File: src/rtl/input_conditioner_pkg.sv
// Shared types and widths for the input conditioner and its button debouncers.
package input_conditioner_pkg;

  localparam int DATA_W  = 16;
  localparam int DEPTH_W = 4;

  // Per-button debounce state machine.
  typedef enum logic [1:0] {
    IDLE,
    PRESS_WAIT,
    HELD,
    RELEASE_WAIT
  } btn_state_t;

endpackage

File: src/rtl/input_conditioner_if.sv
// Bundle between the board-side buttons/switches, the conditioner and the
// downstream stack. The conditioner drives the stack through the master side.
interface input_conditioner_if;
  import input_conditioner_pkg::*;

  logic               btnRead;
  logic               btnWrite;
  logic [DATA_W-1:0]  sw;
  logic [DATA_W-1:0]  _input;
  logic               switchRead;
  logic               switchWrite;
  logic [DEPTH_W-1:0] depth;
  logic               full;
  logic               empty;
  logic               reject;

  modport master (
    input  btnRead, btnWrite, sw,
    output _input, switchRead, switchWrite, depth, full, empty, reject
  );

  modport slave (
    output btnRead, btnWrite, sw,
    input  _input, switchRead, switchWrite, depth, full, empty, reject
  );

endinterface

File: src/rtl/input_conditioner_button_debounce.sv
// Two-flop synchronizer plus debounce FSM for one raw push button.
// confirm pulses for one cycle when a press has been stable long enough;
// holding the button never produces a second confirm.
module button_debounce #(
  parameter int DEBOUNCE_CYCLES = 50000
) (
  input  logic clk,
  input  logic reset,
  input  logic btn,
  output logic confirm
);
  import input_conditioner_pkg::*;

  localparam int              CNT_W   = $clog2(DEBOUNCE_CYCLES + 1);
  localparam logic [CNT_W-1:0] CNT_MAX = CNT_W'(DEBOUNCE_CYCLES);

  logic             meta_reg;
  logic             sync_reg;
  btn_state_t       state_reg, state_next;
  logic [CNT_W-1:0] cnt_reg, cnt_next, cnt_inc;
  logic             confirm_reg, confirm_next;

  // Bring the asynchronous button into the clock domain.
  always_ff @(posedge clk) begin
    if (reset) begin
      meta_reg <= 1'b0;
      sync_reg <= 1'b0;
    end else begin
      meta_reg <= btn;
      sync_reg <= meta_reg;
    end
  end

  // Saturating increment of the stable-sample counter.
  assign cnt_inc = (cnt_reg == CNT_MAX) ? CNT_MAX : cnt_reg + 1'b1;

  // State, counter and confirm registers.
  always_ff @(posedge clk) begin
    if (reset) begin
      state_reg   <= IDLE;
      cnt_reg     <= '0;
      confirm_reg <= 1'b0;
    end else begin
      state_reg   <= state_next;
      cnt_reg     <= cnt_next;
      confirm_reg <= confirm_next;
    end
  end

  // Next-state logic; the counter is cleared on every state change.
  always_comb begin
    state_next   = state_reg;
    cnt_next     = cnt_reg;
    confirm_next = 1'b0;
    unique case (state_reg)
      IDLE: begin
        cnt_next = '0;
        if (sync_reg) state_next = PRESS_WAIT;
      end
      PRESS_WAIT: begin
        if (!sync_reg) begin
          state_next = IDLE;
          cnt_next   = '0;
        end else if (cnt_inc == CNT_MAX) begin
          state_next   = HELD;
          cnt_next     = '0;
          confirm_next = 1'b1;
        end else begin
          cnt_next = cnt_inc;
        end
      end
      HELD: begin
        cnt_next = '0;
        if (!sync_reg) state_next = RELEASE_WAIT;
      end
      RELEASE_WAIT: begin
        if (sync_reg) begin
          state_next = HELD;
          cnt_next   = '0;
        end else if (cnt_inc == CNT_MAX) begin
          state_next = IDLE;
          cnt_next   = '0;
        end else begin
          cnt_next = cnt_inc;
        end
      end
      default: begin
        state_next = IDLE;
        cnt_next   = '0;
      end
    endcase
  end

  assign confirm = confirm_reg;

endmodule

File: src/rtl/input_conditioner.sv
// Turns two raw push buttons and a bank of switches into clean push/pop
// strobes for a downstream stack, tracking its occupancy so that pushes
// onto a full stack and pops from an empty one are refused. The stack is
// reset by the same reset net, so depth and the stack index stay aligned.
module input_conditioner
  import input_conditioner_pkg::*;
#(
  parameter int DEBOUNCE_CYCLES = 50000,
  parameter int MAX_DEPTH       = 15
) (
  input  logic                 clk,
  input  logic                 reset,
  input_conditioner_if.master  bus
);

  localparam logic [DEPTH_W-1:0] DEPTH_MAX = DEPTH_W'(MAX_DEPTH);

  logic [DATA_W-1:0]  sw_sync;
  logic               read_confirm, write_confirm;
  logic               pop_req, full_w, empty_w;
  logic               pop_pending_reg, pop_pending_next;
  logic [DEPTH_W-1:0] depth_reg, depth_next;
  logic [DATA_W-1:0]  data_reg, data_next;
  logic               push_reg, push_next;
  logic               pop_reg, pop_next;
  logic               reject_reg, reject_next;

  // Per-bit two-flop synchronizer for the data switches.
  generate
    for (genvar gi = 0; gi < DATA_W; gi++) begin : g_sw_sync
      logic meta_reg;
      logic sync_reg;
      always_ff @(posedge clk) begin
        if (reset) begin
          meta_reg <= 1'b0;
          sync_reg <= 1'b0;
        end else begin
          meta_reg <= bus.sw[gi];
          sync_reg <= meta_reg;
        end
      end
      assign sw_sync[gi] = sync_reg;
    end
  endgenerate

  button_debounce #(.DEBOUNCE_CYCLES(DEBOUNCE_CYCLES)) u_read_btn (
    .clk     (clk),
    .reset   (reset),
    .btn     (bus.btnRead),
    .confirm (read_confirm)
  );

  button_debounce #(.DEBOUNCE_CYCLES(DEBOUNCE_CYCLES)) u_write_btn (
    .clk     (clk),
    .reset   (reset),
    .btn     (bus.btnWrite),
    .confirm (write_confirm)
  );

  assign full_w  = (depth_reg == DEPTH_MAX);
  assign empty_w = (depth_reg == '0);

  // Arbitrate confirmed requests: a push wins a tie and the pop waits a cycle.
  always_comb begin
    depth_next       = depth_reg;
    data_next        = data_reg;
    push_next        = 1'b0;
    pop_next         = 1'b0;
    reject_next      = 1'b0;
    pop_pending_next = 1'b0;
    pop_req          = write_confirm | pop_pending_reg;

    if (read_confirm) begin
      data_next = sw_sync;
      if (full_w) begin
        reject_next = 1'b1;
      end else begin
        push_next  = 1'b1;
        depth_next = depth_reg + 1'b1;
      end
    end

    if (pop_req) begin
      if (push_next) begin
        pop_pending_next = 1'b1;
      end else if (empty_w) begin
        reject_next = 1'b1;
      end else begin
        pop_next   = 1'b1;
        depth_next = depth_reg - 1'b1;
      end
    end
  end

  // Registered strobes, data word and occupancy.
  always_ff @(posedge clk) begin
    if (reset) begin
      depth_reg       <= '0;
      data_reg        <= '0;
      push_reg        <= 1'b0;
      pop_reg         <= 1'b0;
      reject_reg      <= 1'b0;
      pop_pending_reg <= 1'b0;
    end else begin
      depth_reg       <= depth_next;
      data_reg        <= data_next;
      push_reg        <= push_next;
      pop_reg         <= pop_next;
      reject_reg      <= reject_next;
      pop_pending_reg <= pop_pending_next;
    end
  end

  assign bus._input      = data_reg;
  assign bus.switchRead  = push_reg;
  assign bus.switchWrite = pop_reg;
  assign bus.depth       = depth_reg;
  assign bus.full        = full_w;
  assign bus.empty       = empty_w;
  assign bus.reject      = reject_reg;

endmodule

File: src/flat_wrapper.sv
// flat-port wrapper written by rule: the top's interface ports become plain ports
module input_conditioner_flat import input_conditioner_pkg::*;
#(
  parameter int DEBOUNCE_CYCLES = 50000,
  parameter int MAX_DEPTH       = 15
)
  (clk, reset, bus_btnRead, bus_btnWrite, bus_sw, bus__input, bus_switchRead, bus_switchWrite, bus_depth, bus_full, bus_empty, bus_reject);
  input_conditioner_if bus_i ();
  input  logic clk;
  input  logic reset;
  input wire logic [$bits(bus_i.btnRead)-1:0] bus_btnRead;
  input wire logic [$bits(bus_i.btnWrite)-1:0] bus_btnWrite;
  input wire logic [$bits(bus_i.sw)-1:0] bus_sw;
  output wire logic [$bits(bus_i._input)-1:0] bus__input;
  output wire logic [$bits(bus_i.switchRead)-1:0] bus_switchRead;
  output wire logic [$bits(bus_i.switchWrite)-1:0] bus_switchWrite;
  output wire logic [$bits(bus_i.depth)-1:0] bus_depth;
  output wire logic [$bits(bus_i.full)-1:0] bus_full;
  output wire logic [$bits(bus_i.empty)-1:0] bus_empty;
  output wire logic [$bits(bus_i.reject)-1:0] bus_reject;
  assign bus_i.btnRead = bus_btnRead;
  assign bus_i.btnWrite = bus_btnWrite;
  assign bus_i.sw = bus_sw;
  assign bus__input = bus_i._input;
  assign bus_switchRead = bus_i.switchRead;
  assign bus_switchWrite = bus_i.switchWrite;
  assign bus_depth = bus_i.depth;
  assign bus_full = bus_i.full;
  assign bus_empty = bus_i.empty;
  assign bus_reject = bus_i.reject;
  input_conditioner #(.DEBOUNCE_CYCLES(DEBOUNCE_CYCLES), .MAX_DEPTH(MAX_DEPTH)) u_core (.clk(clk), .reset(reset), .bus(bus_i));
endmodule
File: config.mk
export PLATFORM = asap7
export DESIGN_NAME = input_conditioner_flat
export DESIGN_NICKNAME = d
export VERILOG_FILES = /design/src/rtl/input_conditioner_pkg.sv /design/src/rtl/input_conditioner_if.sv /design/src/rtl/input_conditioner_button_debounce.sv /design/src/rtl/input_conditioner.sv /design/src/flat_wrapper.sv
export SDC_FILE = /design/constraint.sdc
export NUM_CORES = 1
export LEC_CHECK = 0
export BUFFER_PORTS_ARGS = -buffer_cell BUFx4_ASAP7_75t_R
export CORE_ASPECT_RATIO = 1.5
export CORE_MARGIN = 0.75
export CORE_UTILIZATION = 30
export CORNER = TC
export DETAILED_ROUTE_END_ITERATION = 16
export GPL_TIMING_DRIVEN = 0
export HOLD_SLACK_MARGIN = 6.0
export PLACE_DENSITY_LB_ADDON = 0.2
export SYNTH_ARGS = -nofsm -noshare
export SYNTH_HDL_FRONTEND = slang
export SYNTH_SLANG_ARGS = --single-unit
export TNS_END_PERCENT = 50
File: constraint.sdc
# times in ps, capacitances in fF
create_clock -name clk -period 440 [get_ports clk]
set_input_delay 22 -clock clk [delete_from_list [all_inputs] [get_ports clk]]
set_output_delay 22 -clock clk [all_outputs]
set_load 2 [all_outputs]
After elaboration in Yosys (flattened, before gate mapping)
Index checks and enable logic that the tools add are counted.
- equality and inequality tests: 19
- reduce and logical (&&, ||, !) cells: 11
- bitwise operators: 6
- add/sub/neg operators: 4
- muxes and demuxes: 40
- operators by type and width (cell ; count):
    $mux W16 ; 8
    $pmux W16 S3 ; 2
    $eq A16 B16 Y1 const B ; 4
    $add A16 B1 Y16 const B ; 2
    $mux W2 ; 12
    $mux W4 ; 5
    $pmux W2 S4 ; 2
    $ne A3 B3 Y1 const B ; 4
    $mux W1 ; 11
    $reduce_or A3 Y1 ; 3
    $eq A2 B2 Y1 const B ; 4
    $ne A2 B2 Y1 const B ; 4
    $reduce_and A4 Y1 ; 2
    $reduce_or A2 Y1 ; 3
    $not A1 Y1 ; 5
    $add A4 B1 Y4 const B ; 1
    $eq A2 B1 Y1 const B ; 2
    $eq A4 B4 Y1 const B ; 1
    $logic_not A2 Y1 ; 2
    $logic_not A4 Y1 ; 1
    $sub A4 B1 Y4 const B ; 1
    $or A1 B1 Y1 ; 1
- bits of input ports: 20
- logic and storage cells: 128
- bits in registers: 98
- output and inout bits: 25

Logic depth before layout (Yosys ltp)
Gate-level depths: netlist of run 1.
- word-level depth: 6
- depth in mapped cells: 8

Hierarchy
A second synthesis of run 1 with hierarchy kept.
- cell total of the unflattened synthesis: 411
- area, all modules: 59.297 µm²
- by module, submodules not included (module ; sequential area each (µm²) ; area an instance (µm²) ; cells an instance ; instances):
    button_debounce ; 6.124 ; 15.251 ; 106 ; 2
    input_conditioner ; 16.330 ; 28.796 ; 199 ; 1

Worst setup path after synthesis of run 1
OpenSTA, ideal clock, no wires.
- kind: flip-flop to flip-flop
- start point: reg u_core.u_write_btn.cnt_reg[6]
- end point: reg u_core.u_write_btn.state_reg[1]
- cell stages (with the launch flop): 8
- clock period less this slack: 325.7 ps
- setup time: 6.8 ps
- data required time: 433.2 ps
- arrival: 319.0 ps
- slack: 114.3 ps
- cell sequence: DFFHQNx1 -> OR4x1 -> OR3x1 -> BUFx6f -> OA21x2 -> OR4x1 -> OR5x1 -> OA211x2
- longest elaborated chain between the ends: 5
- elaborated cells between the ends (all ways): 7
- RTL lines (what ; RTL line ; RTL):
    start: declaration ; input_conditioner_button_debounce.sv:20 ; logic [CNT_W-1:0] cnt_reg, cnt_next, cnt_inc;
    start signal: assignment ; input_conditioner_button_debounce.sv:45 ; cnt_reg <= cnt_next;
    $add A16 B1 Y16 / $eq A16 B16 Y1 (equally long branches) ; input_conditioner_button_debounce.sv:35 ; assign cnt_inc = (cnt_reg == CNT_MAX) ? CNT_MAX : cnt_reg + 1'b1;
    $mux W16 (*) ; input_conditioner_button_debounce.sv:35 ;
    $eq A16 B16 Y1 (*) ; input_conditioner_button_debounce.sv:64, input_conditioner_button_debounce.sv:80 ;
    $ne A3 B3 Y1 (no line) ; -- ;
    $reduce_and A4 Y1 (no line) (*) ; -- ;
    end signal: assignment ; input_conditioner_button_debounce.sv:44 ; state_reg <= state_next;
    end: declaration ; input_conditioner_button_debounce.sv:19 ; btn_state_t state_reg, state_next;
Every way passes the cells marked *; elsewhere a longest branch is shown, timed or not.
A chain may end at the register's enable or synchronous reset.

Worst setup path in the final report of run 1
- start point: reg u_core.u_read_btn.cnt_reg[5]
- end point: reg u_core.u_read_btn.cnt_reg[15]
- longest elaborated chain between the ends: 6
- elaborated cells between the ends (all ways): 8
- RTL lines (what ; RTL line ; RTL):
    start: declaration ; input_conditioner_button_debounce.sv:20 ;
    start signal: assignment ; input_conditioner_button_debounce.sv:45 ;
    $add A16 B1 Y16 / $eq A16 B16 Y1 (equally long branches) ; input_conditioner_button_debounce.sv:35 ;
    $mux W16 (*) ; input_conditioner_button_debounce.sv:35 ;
    $eq A16 B16 Y1 ; input_conditioner_button_debounce.sv:64, input_conditioner_button_debounce.sv:80 ;
    $mux W16 (*) ; input_conditioner_button_debounce.sv:64, input_conditioner_button_debounce.sv:80 ;
    $mux W16, on equally long branches ; input_conditioner_button_debounce.sv:61, input_conditioner_button_debounce.sv:77 ;
    $pmux W16 S3 (*) ; input_conditioner_button_debounce.sv:55 ; unique case (state_reg)
Marks and branches as above.

==> run metrics, run 1 <==
core area 200 sq um; Syn. warnings 1; Hold Buf Count CTS 36; worst hold path type input port to register; die area 247 sq um; setup TNS 0 ps; Yosys reg bits 98; CTS H-tree depth 3; area leader, netlist DFFHQNx1; gr usage total 5.45%; vias in the first global route 3852; minimum clock period 348 ps; drt total wl 1.06 mm; final design utilization 37.1%; number of buffers created by CTS 9; Place WS 95.6 ps; 1st-iter DRT viols 74; M4 usage 1.16%; final non-filler cell total 669; post-CTS resize count 0; largest family of logic cells by synthesized area simple AND/OR/NAND/NOR gates; # IOs 45; Fmax 2870 MHz; via count 3882; Post-Syn Area per Cell 0.137 sq um; CP Capture Type register; Worst EP arrival 414 ps; crit share post-route 79.2%; total grt overflow 0; status completed; DR WL/cell 1.59 um; DRC errors left 0; busiest grt layer M3; port bufs 44; std cell rows 64; share of cells above drive strength 1 38.4%; first-pass GRT wire length 1.75 mm; initial core utilization 30.3%; CTS Root Cell BUFx4; final hold violations 0; worst hold margin 9.62 ps; Routed Antenna Nets 0; Cells after Synth 440; count of nets after finishing 556; largest net degree at the start of global routing 20; Static Leakage 69.1 nW; slew of the pin with the lowest slew margin 82.6 ps; Synth Net Count 460; xor and xnor area share after synthesis 3.98%; synthesized-area fraction occupied by and/or/nand/nor cells 30.7%; RSZ-0062 raised after global routing no; ANT cells 0; post-CTS setup buffer count 0; dpl cells 612; Worst slew margin 74.2%; Post-Route Skew 5.55 ps; CTS tree built; drt first pass iters 2; area grow syn2layout 22.4%; synth unique cells 27; WS Path Type register to register; register clock-pin slew on the reported worst setup and hold paths 34 ps; CP max FO 7; Synth top area share 47.3%; final setup vio count 0; final setup margin 91.5 ps; gp weighted congestion 0.545; post-synthesis compound-gate area fraction 11.6%; overall die height 18.9 um; M2 Track Usage GR 10.8%; clock latency on the worst-skew pair 67 ps; HPWL Detailed 799 um; max-slew violations 0; Filler cells 938; Bufs on Longest Clock Path 2; WP data required 506 ps; CP Launch Type register; # Max-Cap Violations 0; vias per inst 5.80; synthesized-area fraction occupied by adder cells 0%; Post-Syn Area 60.5 sq um; Die X 13.1 um; maximum vdd drop 1660 uV; synth top area cells DFFHQNx1, NOR2x1, AND2x2; Sink Count 98; M3 usage 12.4%; sequential element share of the synthesized area 47.3%; pwr/cell area 5950 mW/mm^2
## critical path, cell delays in order (launching register included)
cell      delay (ps)
DFFHQNx1          75
OR4x1             44
BUFx2             30
OR3x1             44
OR4x1             51
AO21x1            27
AO211x2           34
OA211x2           41
## Yosys cell counts
master / count
NOR2x1: 36
AND5x1: 6
AO221x1: 1
AO31x2: 1
BUFx6f: 4
AND3x1: 23
NAND2x1: 32
OR2x4: 1
AO21x1: 13
OAI21x1: 9
OR3x1: 25
XNOR2x2: 7
AND2x2: 34
AND4x1: 10
XOR2x2: 8
OR2x2: 5
BUFx2: 16
AOI21x1: 5
OA21x2: 5
OR5x1: 4
AO211x2: 1
OR4x1: 14
OA211x2: 23
OA31x2: 2
DFFHQNx1: 98
NOR3x1: 8
INVx1: 49
## kinds of logic after synthesis
| group | after synthesis |
|---|---|
| compound gates | 60 |
| xor+xnor | 15 |
| buf+inv | 69 |
| flops | 98 |
| simple gates | 198 |
## where the power goes
group	leakage (nW)	internal, mW	switching [mW]	total [mW]
clock	2.13	0.0492	0.104	0.153
sequential	21.7	0.265	0.00222	0.267
combinational	45.3	0.0126	0.00753	0.0202
total	69.1	0.327	0.114	0.440
## cells in the final DEF, fill, tap and decap left out, types with 5 or more instances in the layout
cell type	synthesis	routed
AOI21x1	5	5
OR4x1	14	14
NOR3x1	8	8
AND5x1	6	6
INVx1	49	49
XOR2x2	8	8
NAND2x1	32	32
BUFx4	0	53
AND2x2	34	34
OAI21x1	9	9
BUFx2	16	57
NOR2x1	36	36
OA211x2	23	23
AND4x1	10	10
AO21x1	13	13
OR3x1	25	25
AND3x1	23	23
XNOR2x2	7	7
DFFHQNx1	98	98
OA21x2	5	5
OR2x2	5	5
## per-layer routing
| metal | wire length, um | share of wire [%] |
|---|---|---|
| M2 | 405 | 38 |
| M3 | 580 | 55 |
| M4 | 51 | 4.8 |
| M5 | 25 | 2.4 |
| M6 | 0 | 0 |
| M7 | 0 | 0 |
## final timing paths
| check | start | end | slack (ps) | depth (start not counted) |
|---|---|---|---|---|
| max reg2reg | u_core.u_read_btn.cnt_reg[5]$_SDFF_PP0_ | u_core.u_read_btn.cnt_reg[15]$_SDFF_PP0_ | 92 | 7 |
| min | bus_sw[3] | u_core.g_sw_sync[3].meta_reg$_SDFF_PP0_ | 10 | 4 |
| min reg2reg | u_core.g_sw_sync[13].meta_reg$_SDFF_PP0_ | u_core.g_sw_sync[13].sync_reg$_SDFF_PP0_ | 44 | 1 |
| max | u_core.u_read_btn.cnt_reg[5]$_SDFF_PP0_ | u_core.u_read_btn.cnt_reg[15]$_SDFF_PP0_ | 92 | 7 |
## final cells by class
| type | count | area, sq um | share of cell area, % |
|---|---|---|---|
| repair buffers | 85 | 7.48 | 10.1 |
| multi-input cells | 273 | 28.0 | 37.8 |
| well taps | 128 | 3.73 | 5.04 |
| plain buffers | 20 | 1.75 | 2.36 |
| flip-flops and latches | 98 | 28.6 | 38.6 |
| inverters | 49 | 2.14 | 2.90 |
| clock buffers | 9 | 0.919 | 1.24 |
| clock inverters | 7 | 1.40 | 1.89 |
## through the flow
step	power (mW)	area, sq um
after CTS	0.445	73.6
after floorplan	0.287	60.5
after global routing	0.453	74.0
after detailed placement	0.293	68.7
after global placement	0.293	68.7
final	0.440	74.0
No activity file was read; power rests on OpenSTA's default activity.
==> inputs of run 2 (changes only) <==
- ABC_AREA: default -> 1
- clock period: 440 -> 280 ps (I/O delays scaled with it)
==> run 2 against run 1 <==
The flow now finishes with violations (setup timing). Sequential share of layout area fell by 5.7 points. Worst setup slack got worse by 140 ps. Maximum frequency rose by 5.9%. Clock skew fell by 0.89 ps. Final area rose by 17%. Clock power rose by 100%. Hold slack improved by 9.7 ps. Total power rose by 75%. First-iteration DRC count fell by 50%. Register-to-register slack got worse by 140 ps.
==> run metrics, run 2 <==
status finished, violations left; failing checks setup timing; vias per inst 5.39; synth unique cells 27; Routed Antenna Nets 0; WL M2 462 um; DRC errors left 0; Critical Path Sink u_core.u_read_btn.cnt_reg[10]$_SDFF_PP0_; most frequent cells in the layout DFFHQNx1, NOR2x1, BUFx2; Synth top area share 42.9%; WL M4 53 um; maximum vdd drop 2640 uV; count leader, synth DFFHQNx1; reg2reg start u_core.u_read_btn.cnt_reg[7]$_SDFF_PP0_; worst path cell trace NOR2x1 -> NAND2x1 -> NOR2x2 -> BUFx3 -> AOI21x1 -> NOR2x1 -> NOR2x1 -> NAND2x1 -> NOR2x2 -> NAND2x2 -> BUFx6f -> AND4x2; minimum clock period 329 ps; M3 Wirelength 658 um; number of buffers created by CTS 9; Worst EP arrival 384 ps; std cell rows 67; total grt overflow 0; CP max-delay cell DFFHQNx1; 1st-iter DRT viols 37; Yosys reg bits 98; overall die height 19.8 um; CP Capture Type register; sequential element share of the synthesized area 42.9%; # Max-Cap Violations 0; clock latency on the worst-skew pair 67 ps; most frequent CP cell NOR2x1; pwr/cell area 8860 mW/mm^2; register clock-pin slew on the reported worst setup and hold paths 31 ps; Worst slew margin 65.2%; Synth Flop Type DFFHQNx1; vias in the first global route 4385; largest net degree at the start of global routing 18; WS Path Type register to register; Post-Route Skew 4.66 ps; share of cells above drive strength 1 39.7%; drt first pass iters 2; Crit path largest cell delay 64 ps; port bufs 44; ANT cells 0; CP Launch Type register; crit share post-route 118%; count of nets after finishing 680; post-synthesis async set-or-reset flop share 0%; reg2reg setup slack -49 ps; Static Leakage 82.8 nW; first-pass GRT wire length 2.01 mm; Die X 13.7 um; drt total wl 1.21 mm; worst r2r dst u_core.u_read_btn.cnt_reg[10]$_SDFF_PP0_; Syn. warnings 1; critical path depth 12; Synth Net Count 523; # IOs 45; Bufs and invs on worst path 2; CTS Root Cell BUFx4; Filler cells 1027; post-route design area 86.9 sq um; WP data required 335 ps; Worst R2R Path Depth 12; most frequent cells after synthesis DFFHQNx1, NOR2x1, INVx1; via count 4309; Critical Path Start u_core.u_read_btn.cnt_reg[7]$_SDFF_PP0_; DR WL/cell 1.51 um; Max Used Layer M5; final setup margin -49.2 ps; final non-filler cell total 799; area leader, netlist DFFHQNx1; CP max FO 7; CTS tree built; Post-Syn Area per Cell 0.133 sq um; CTS H-tree depth 3; gr usage total 5.93%; core area 220 sq um; Top delay family on crit path simple AND/OR/NAND/NOR gates; HPWL Detailed 914 um; setup TNS -1337 ps; final setup vio count 34; max-slew violations 0; Sink Count 98; gp weighted congestion 0.546; final hold violations 0; final design utilization 39.6%; area grow syn2layout 30.4%; die area 270 sq um; placed instance area 75.1 sq um; Fmax 3040 MHz; synth top area cells DFFHQNx1, NOR2x1, AOI21x1; dpl cells 681; RSZ-0062 raised after global routing yes; slew of the pin with the lowest slew margin 111 ps; Cells after Synth 503; worst hold path type input port to register; Bufs on Longest Clock Path 2; Post-Syn Area 66.7 sq um; initial core utilization 30.3%; most common cell after layout, fill and taps aside DFFHQNx1
run 2: cell types whose count changed in the layout (fill, tap and decap cells not counted), moves of 19 or more:
cell,before,now
AOI21x1,5,31
INVx1,49,68
NOR2x1,36,80
OA211x2,23,1
BUFx3,0,41
OR3x1,25,6
run 2: worst min-delay path by stage:
stage | from | to | slack (ps) | depth (start not counted)
3_3_place_gp | bus_sw[15] | u_core.g_sw_sync[15].meta_reg$_SDFF_PP0_ | 46 | 2
5_1_grt | bus_sw[11] | u_core.g_sw_sync[11].meta_reg$_SDFF_PP0_ | 16 | 5
3_5_place_dp | bus_sw[4] | u_core.g_sw_sync[4].meta_reg$_SDFF_PP0_ | 46 | 2
2_1_floorplan | bus_sw[11] | u_core.g_sw_sync[11].meta_reg$_SDFF_PP0_ | 21 | 1
4_1_cts | bus_sw[15] | u_core.g_sw_sync[15].meta_reg$_SDFF_PP0_ | 17 | 5
6_report | reset | u_core.bus.depth[3]$_SDFF_PP0_ | 19 | 4
run 2: area by class of cell:
class / count / area [sq um] / share of cell area [%]
well taps: 134 / 3.91 / 4.49
flip-flops and latches: 98 / 28.6 / 32.9
clock inverters: 3 / 0.802 / 0.922
plain buffers: 15 / 1.11 / 1.27
multi-input cells: 322 / 34.5 / 39.7
inverters: 68 / 2.97 / 3.42
repair buffers: 146 / 12.9 / 14.9
clock buffers: 13 / 2.07 / 2.38
run 2: cell families (layout without fill, tap and decap cells):
kind of cell / after synthesis / count (layout) / share of synthesized area [%]
AOI/OAI and AO/OA: 70 / 70 / 11.3
xor gates and xnor gates: 12 / 12 / 2.89
buffers and inverters: 83 / 245 / 6.12
DFF: 98 / 98 / 42.9
and+or+nand+nor: 240 / 240 / 36.8
run 2: worst reg2reg max path, stage delays in order (launching register included):
cell and delay, ps:
DFFHQNx1 64, NOR2x1 28, NAND2x1 19, NOR2x2 23, BUFx3 24, AOI21x1 10, NOR2x1 20, NOR2x1 15
NAND2x1 18, NOR2x2 18, NAND2x2 21, BUFx6f 23, AND4x2 35
run 2: repair_timing:
item	in CTS	in global routing
setup endpoints to repair	34	34
hold endpoints to repair	24	0
resized for setup	6	2
setup buffers	37	9
hold buffers	56	0
pin swaps	26	20
run 2: metal layers:
layer  GRT usage [%]  up-vias
M1                 -     1894
M4              1.42       32
M5              1.77        0
M7                 0        -
M3              13.3      140
M2              12.1     2243
M6                 0        0
run 2: power by group:
group	leakage (nW)	total [mW]	switching, mW	internal [mW]
clock	3.36	0.309	0.152	0.156
sequential	21.8	0.419	0.00286	0.416
combinational	57.6	0.0423	0.0166	0.0256
total	82.8	0.770	0.172	0.598
run 2: through the flow:
stage          power, mW  hold slack [ps]  setup WS (ps)
2_1_floorplan      0.456             21.0          -43.4
6_report           0.770             19.3          -49.2
5_1_grt            0.790             16.3          -60.0
3_3_place_gp       0.466             45.6          -73.9
4_1_cts            0.776             17.0          -53.0
3_5_place_dp       0.466             45.7          -75.1
==> inputs of run 3 (changes only) <==
- CTS_BUF_LIST: default -> BUFx8_ASAP7_75t_R
- clock period: 280 -> 360 ps (I/O delays scaled with it)
==> run 3 against run 2 <==
Core utilization decreased by 2.4 points. Die area unchanged. The flow now finishes without violations. Wire length shrank 3.1%. Critical path depth down 1. Flip-flop and latch count stayed put. Final area shrank 6.2%. Global-route usage down 0.33 points. Sequential share of layout area rose by 2.1 points. Register-to-register slack better by 60 ps.
==> run metrics, run 3 (synthesis gave the netlist of run 2 again) <==
vias in the first global route 4132; port bufs 44; DRC errors left 0; CTS tree built; most common cell after layout, fill and taps aside DFFHQNx1; area grow syn2layout 22.3%; Fmax 2860 MHz; clock latency on the worst-skew pair 59 ps; pwr/cell area 7220 mW/mm^2; Reg area 28.6 sq um; Bufs on Longest Clock Path 2; DR WL/cell 1.58 um; final hold violations 0; HPWL Detailed 918 um; CP Launch Type register; final design utilization 37.1%; most frequent CP cell NOR2x1; most frequent cells in the layout DFFHQNx1, NOR2x1, INVx1; WS Path Type register to register; 1st-iter DRT viols 44; Worst slew margin 65.3%; Sink Count 98; Crit path largest cell delay 69 ps; setup TNS 0 ps; worst hold path type input port to register; ANT cells 0; overall die height 19.8 um; gr usage total 5.60%; via count 4102; number of buffers created by CTS 9; maximum vdd drop 2330 uV; # IOs 45; final setup vio count 0; Filler cells 1058; minimum clock period 349 ps; status completed; Static Leakage 71.9 nW; dpl cells 681; die area 270 sq um; WP data required 405 ps; count of nets after finishing 621; Multi-input gate area 34.2 sq um; worst path cell trace NOR2x2 -> NAND2x2 -> NOR2x2 -> INVx1 -> NAND2x1 -> NAND2x1 -> NOR2x1 -> NAND2x2 -> NOR2x1 -> NOR2x1 -> AND3x1; Die X 13.7 um; gp weighted congestion 0.550; vias per inst 5.54; core area 220 sq um; Top delay family on crit path simple AND/OR/NAND/NOR gates; CP max-delay cell DFFHQNx1; final non-filler cell total 740; register clock-pin slew on the reported worst setup and hold paths 20 ps; slew of the pin with the lowest slew margin 111 ps; largest net degree at the start of global routing 19; share of cells above drive strength 1 32.7%; # Max-Cap Violations 0; max-slew violations 0; initial core utilization 30.3%; std cell rows 67; CTS H-tree depth 3; first-pass GRT wire length 1.89 mm; Post-Route Skew 5.40 ps; total grt overflow 0; CP Capture Type register; drt first pass iters 5; crit share post-route 97.0%; Bufs and invs on worst path 1; drt total wl 1.17 mm; Worst EP arrival 394 ps; RSZ-0062 raised after global routing no; CP max FO 8; Routed Antenna Nets 0; CTS Root Cell BUFx8
run 3: worst reg2reg max path, stage by stage (launching register included):
cell,delay (ps)
DFFHQNx1,69
NOR2x2,36
NAND2x2,38
NOR2x2,29
INVx1,16
NAND2x1,15
NAND2x1,18
NOR2x1,16
NAND2x2,21
NOR2x1,21
NOR2x1,27
AND3x1,31
run 3: area by class of cell:
cell class | count | area share (%)
clock inverter | 6 | 1.55
tap | 134 | 4.79
inverter | 68 | 3.65
multi-input combinational | 322 | 41.9
buffer | 15 | 1.36
timing repair buffer | 87 | 9.61
clock buffer | 10 | 2.14
sequential | 98 | 35.0
run 3: where the power goes:
| part | internal (mW) | leakage (nW) | switching [mW] |
|---|---|---|---|
| combinational | 0.0168 | 47.0 | 0.0120 |
| clock | 0.107 | 3.25 | 0.126 |
| sequential | 0.325 | 21.7 | 0.00216 |
run 3: metal layers:
metal	up-vias	GRT usage, %	wire length (um)
M1	1777	-	-
M2	2184	11.6	467
M3	109	12.4	627
M4	30	1.09	40
M5	2	1.95	35
M6	0	0	0
M7	-	0	0
run 3: what timing repair did:
action	in CTS	in global routing
setup endpoints to repair	0	8
endpoints found under the hold margin	18	0
setup buffers	0	7
hold buffers	36	0
resized for setup	0	1
run 3: through the flow:
step | power [mW] | hold slack [ps] | worst slack (ps) | area, sq um
6_report | 0.589 | 6.43 | 10.8 | 81.6
3_5_place_dp | 0.363 | 49.2 | 2.51 | 75.1
3_3_place_gp | 0.363 | 49.1 | 1.08 | 75.1
5_1_grt | 0.604 | 8.15 | 0.185 | 81.6
2_1_floorplan | 0.355 | 25.0 | 32.9 | 66.7
4_1_cts | 0.594 | 6.08 | 0.511 | 80.7
run 3: path summary, 6_finish.rpt:
kind / start / end / slack (ps) / cells past startpoint
setup / recovery: u_core.u_write_btn.cnt_reg[0]$_SDFF_PP0_ / u_core.u_write_btn.cnt_reg[10]$_SDFF_PP0_ / 11 / 11
hold / removal: reset / u_core.bus.switchRead$_SDFF_PP0_ / 6 / 3
setup reg to reg: u_core.u_write_btn.cnt_reg[0]$_SDFF_PP0_ / u_core.u_write_btn.cnt_reg[10]$_SDFF_PP0_ / 11 / 11
hold reg to reg: u_core.g_sw_sync[13].meta_reg$_SDFF_PP0_ / u_core.g_sw_sync[13].sync_reg$_SDFF_PP0_ / 47 / 1
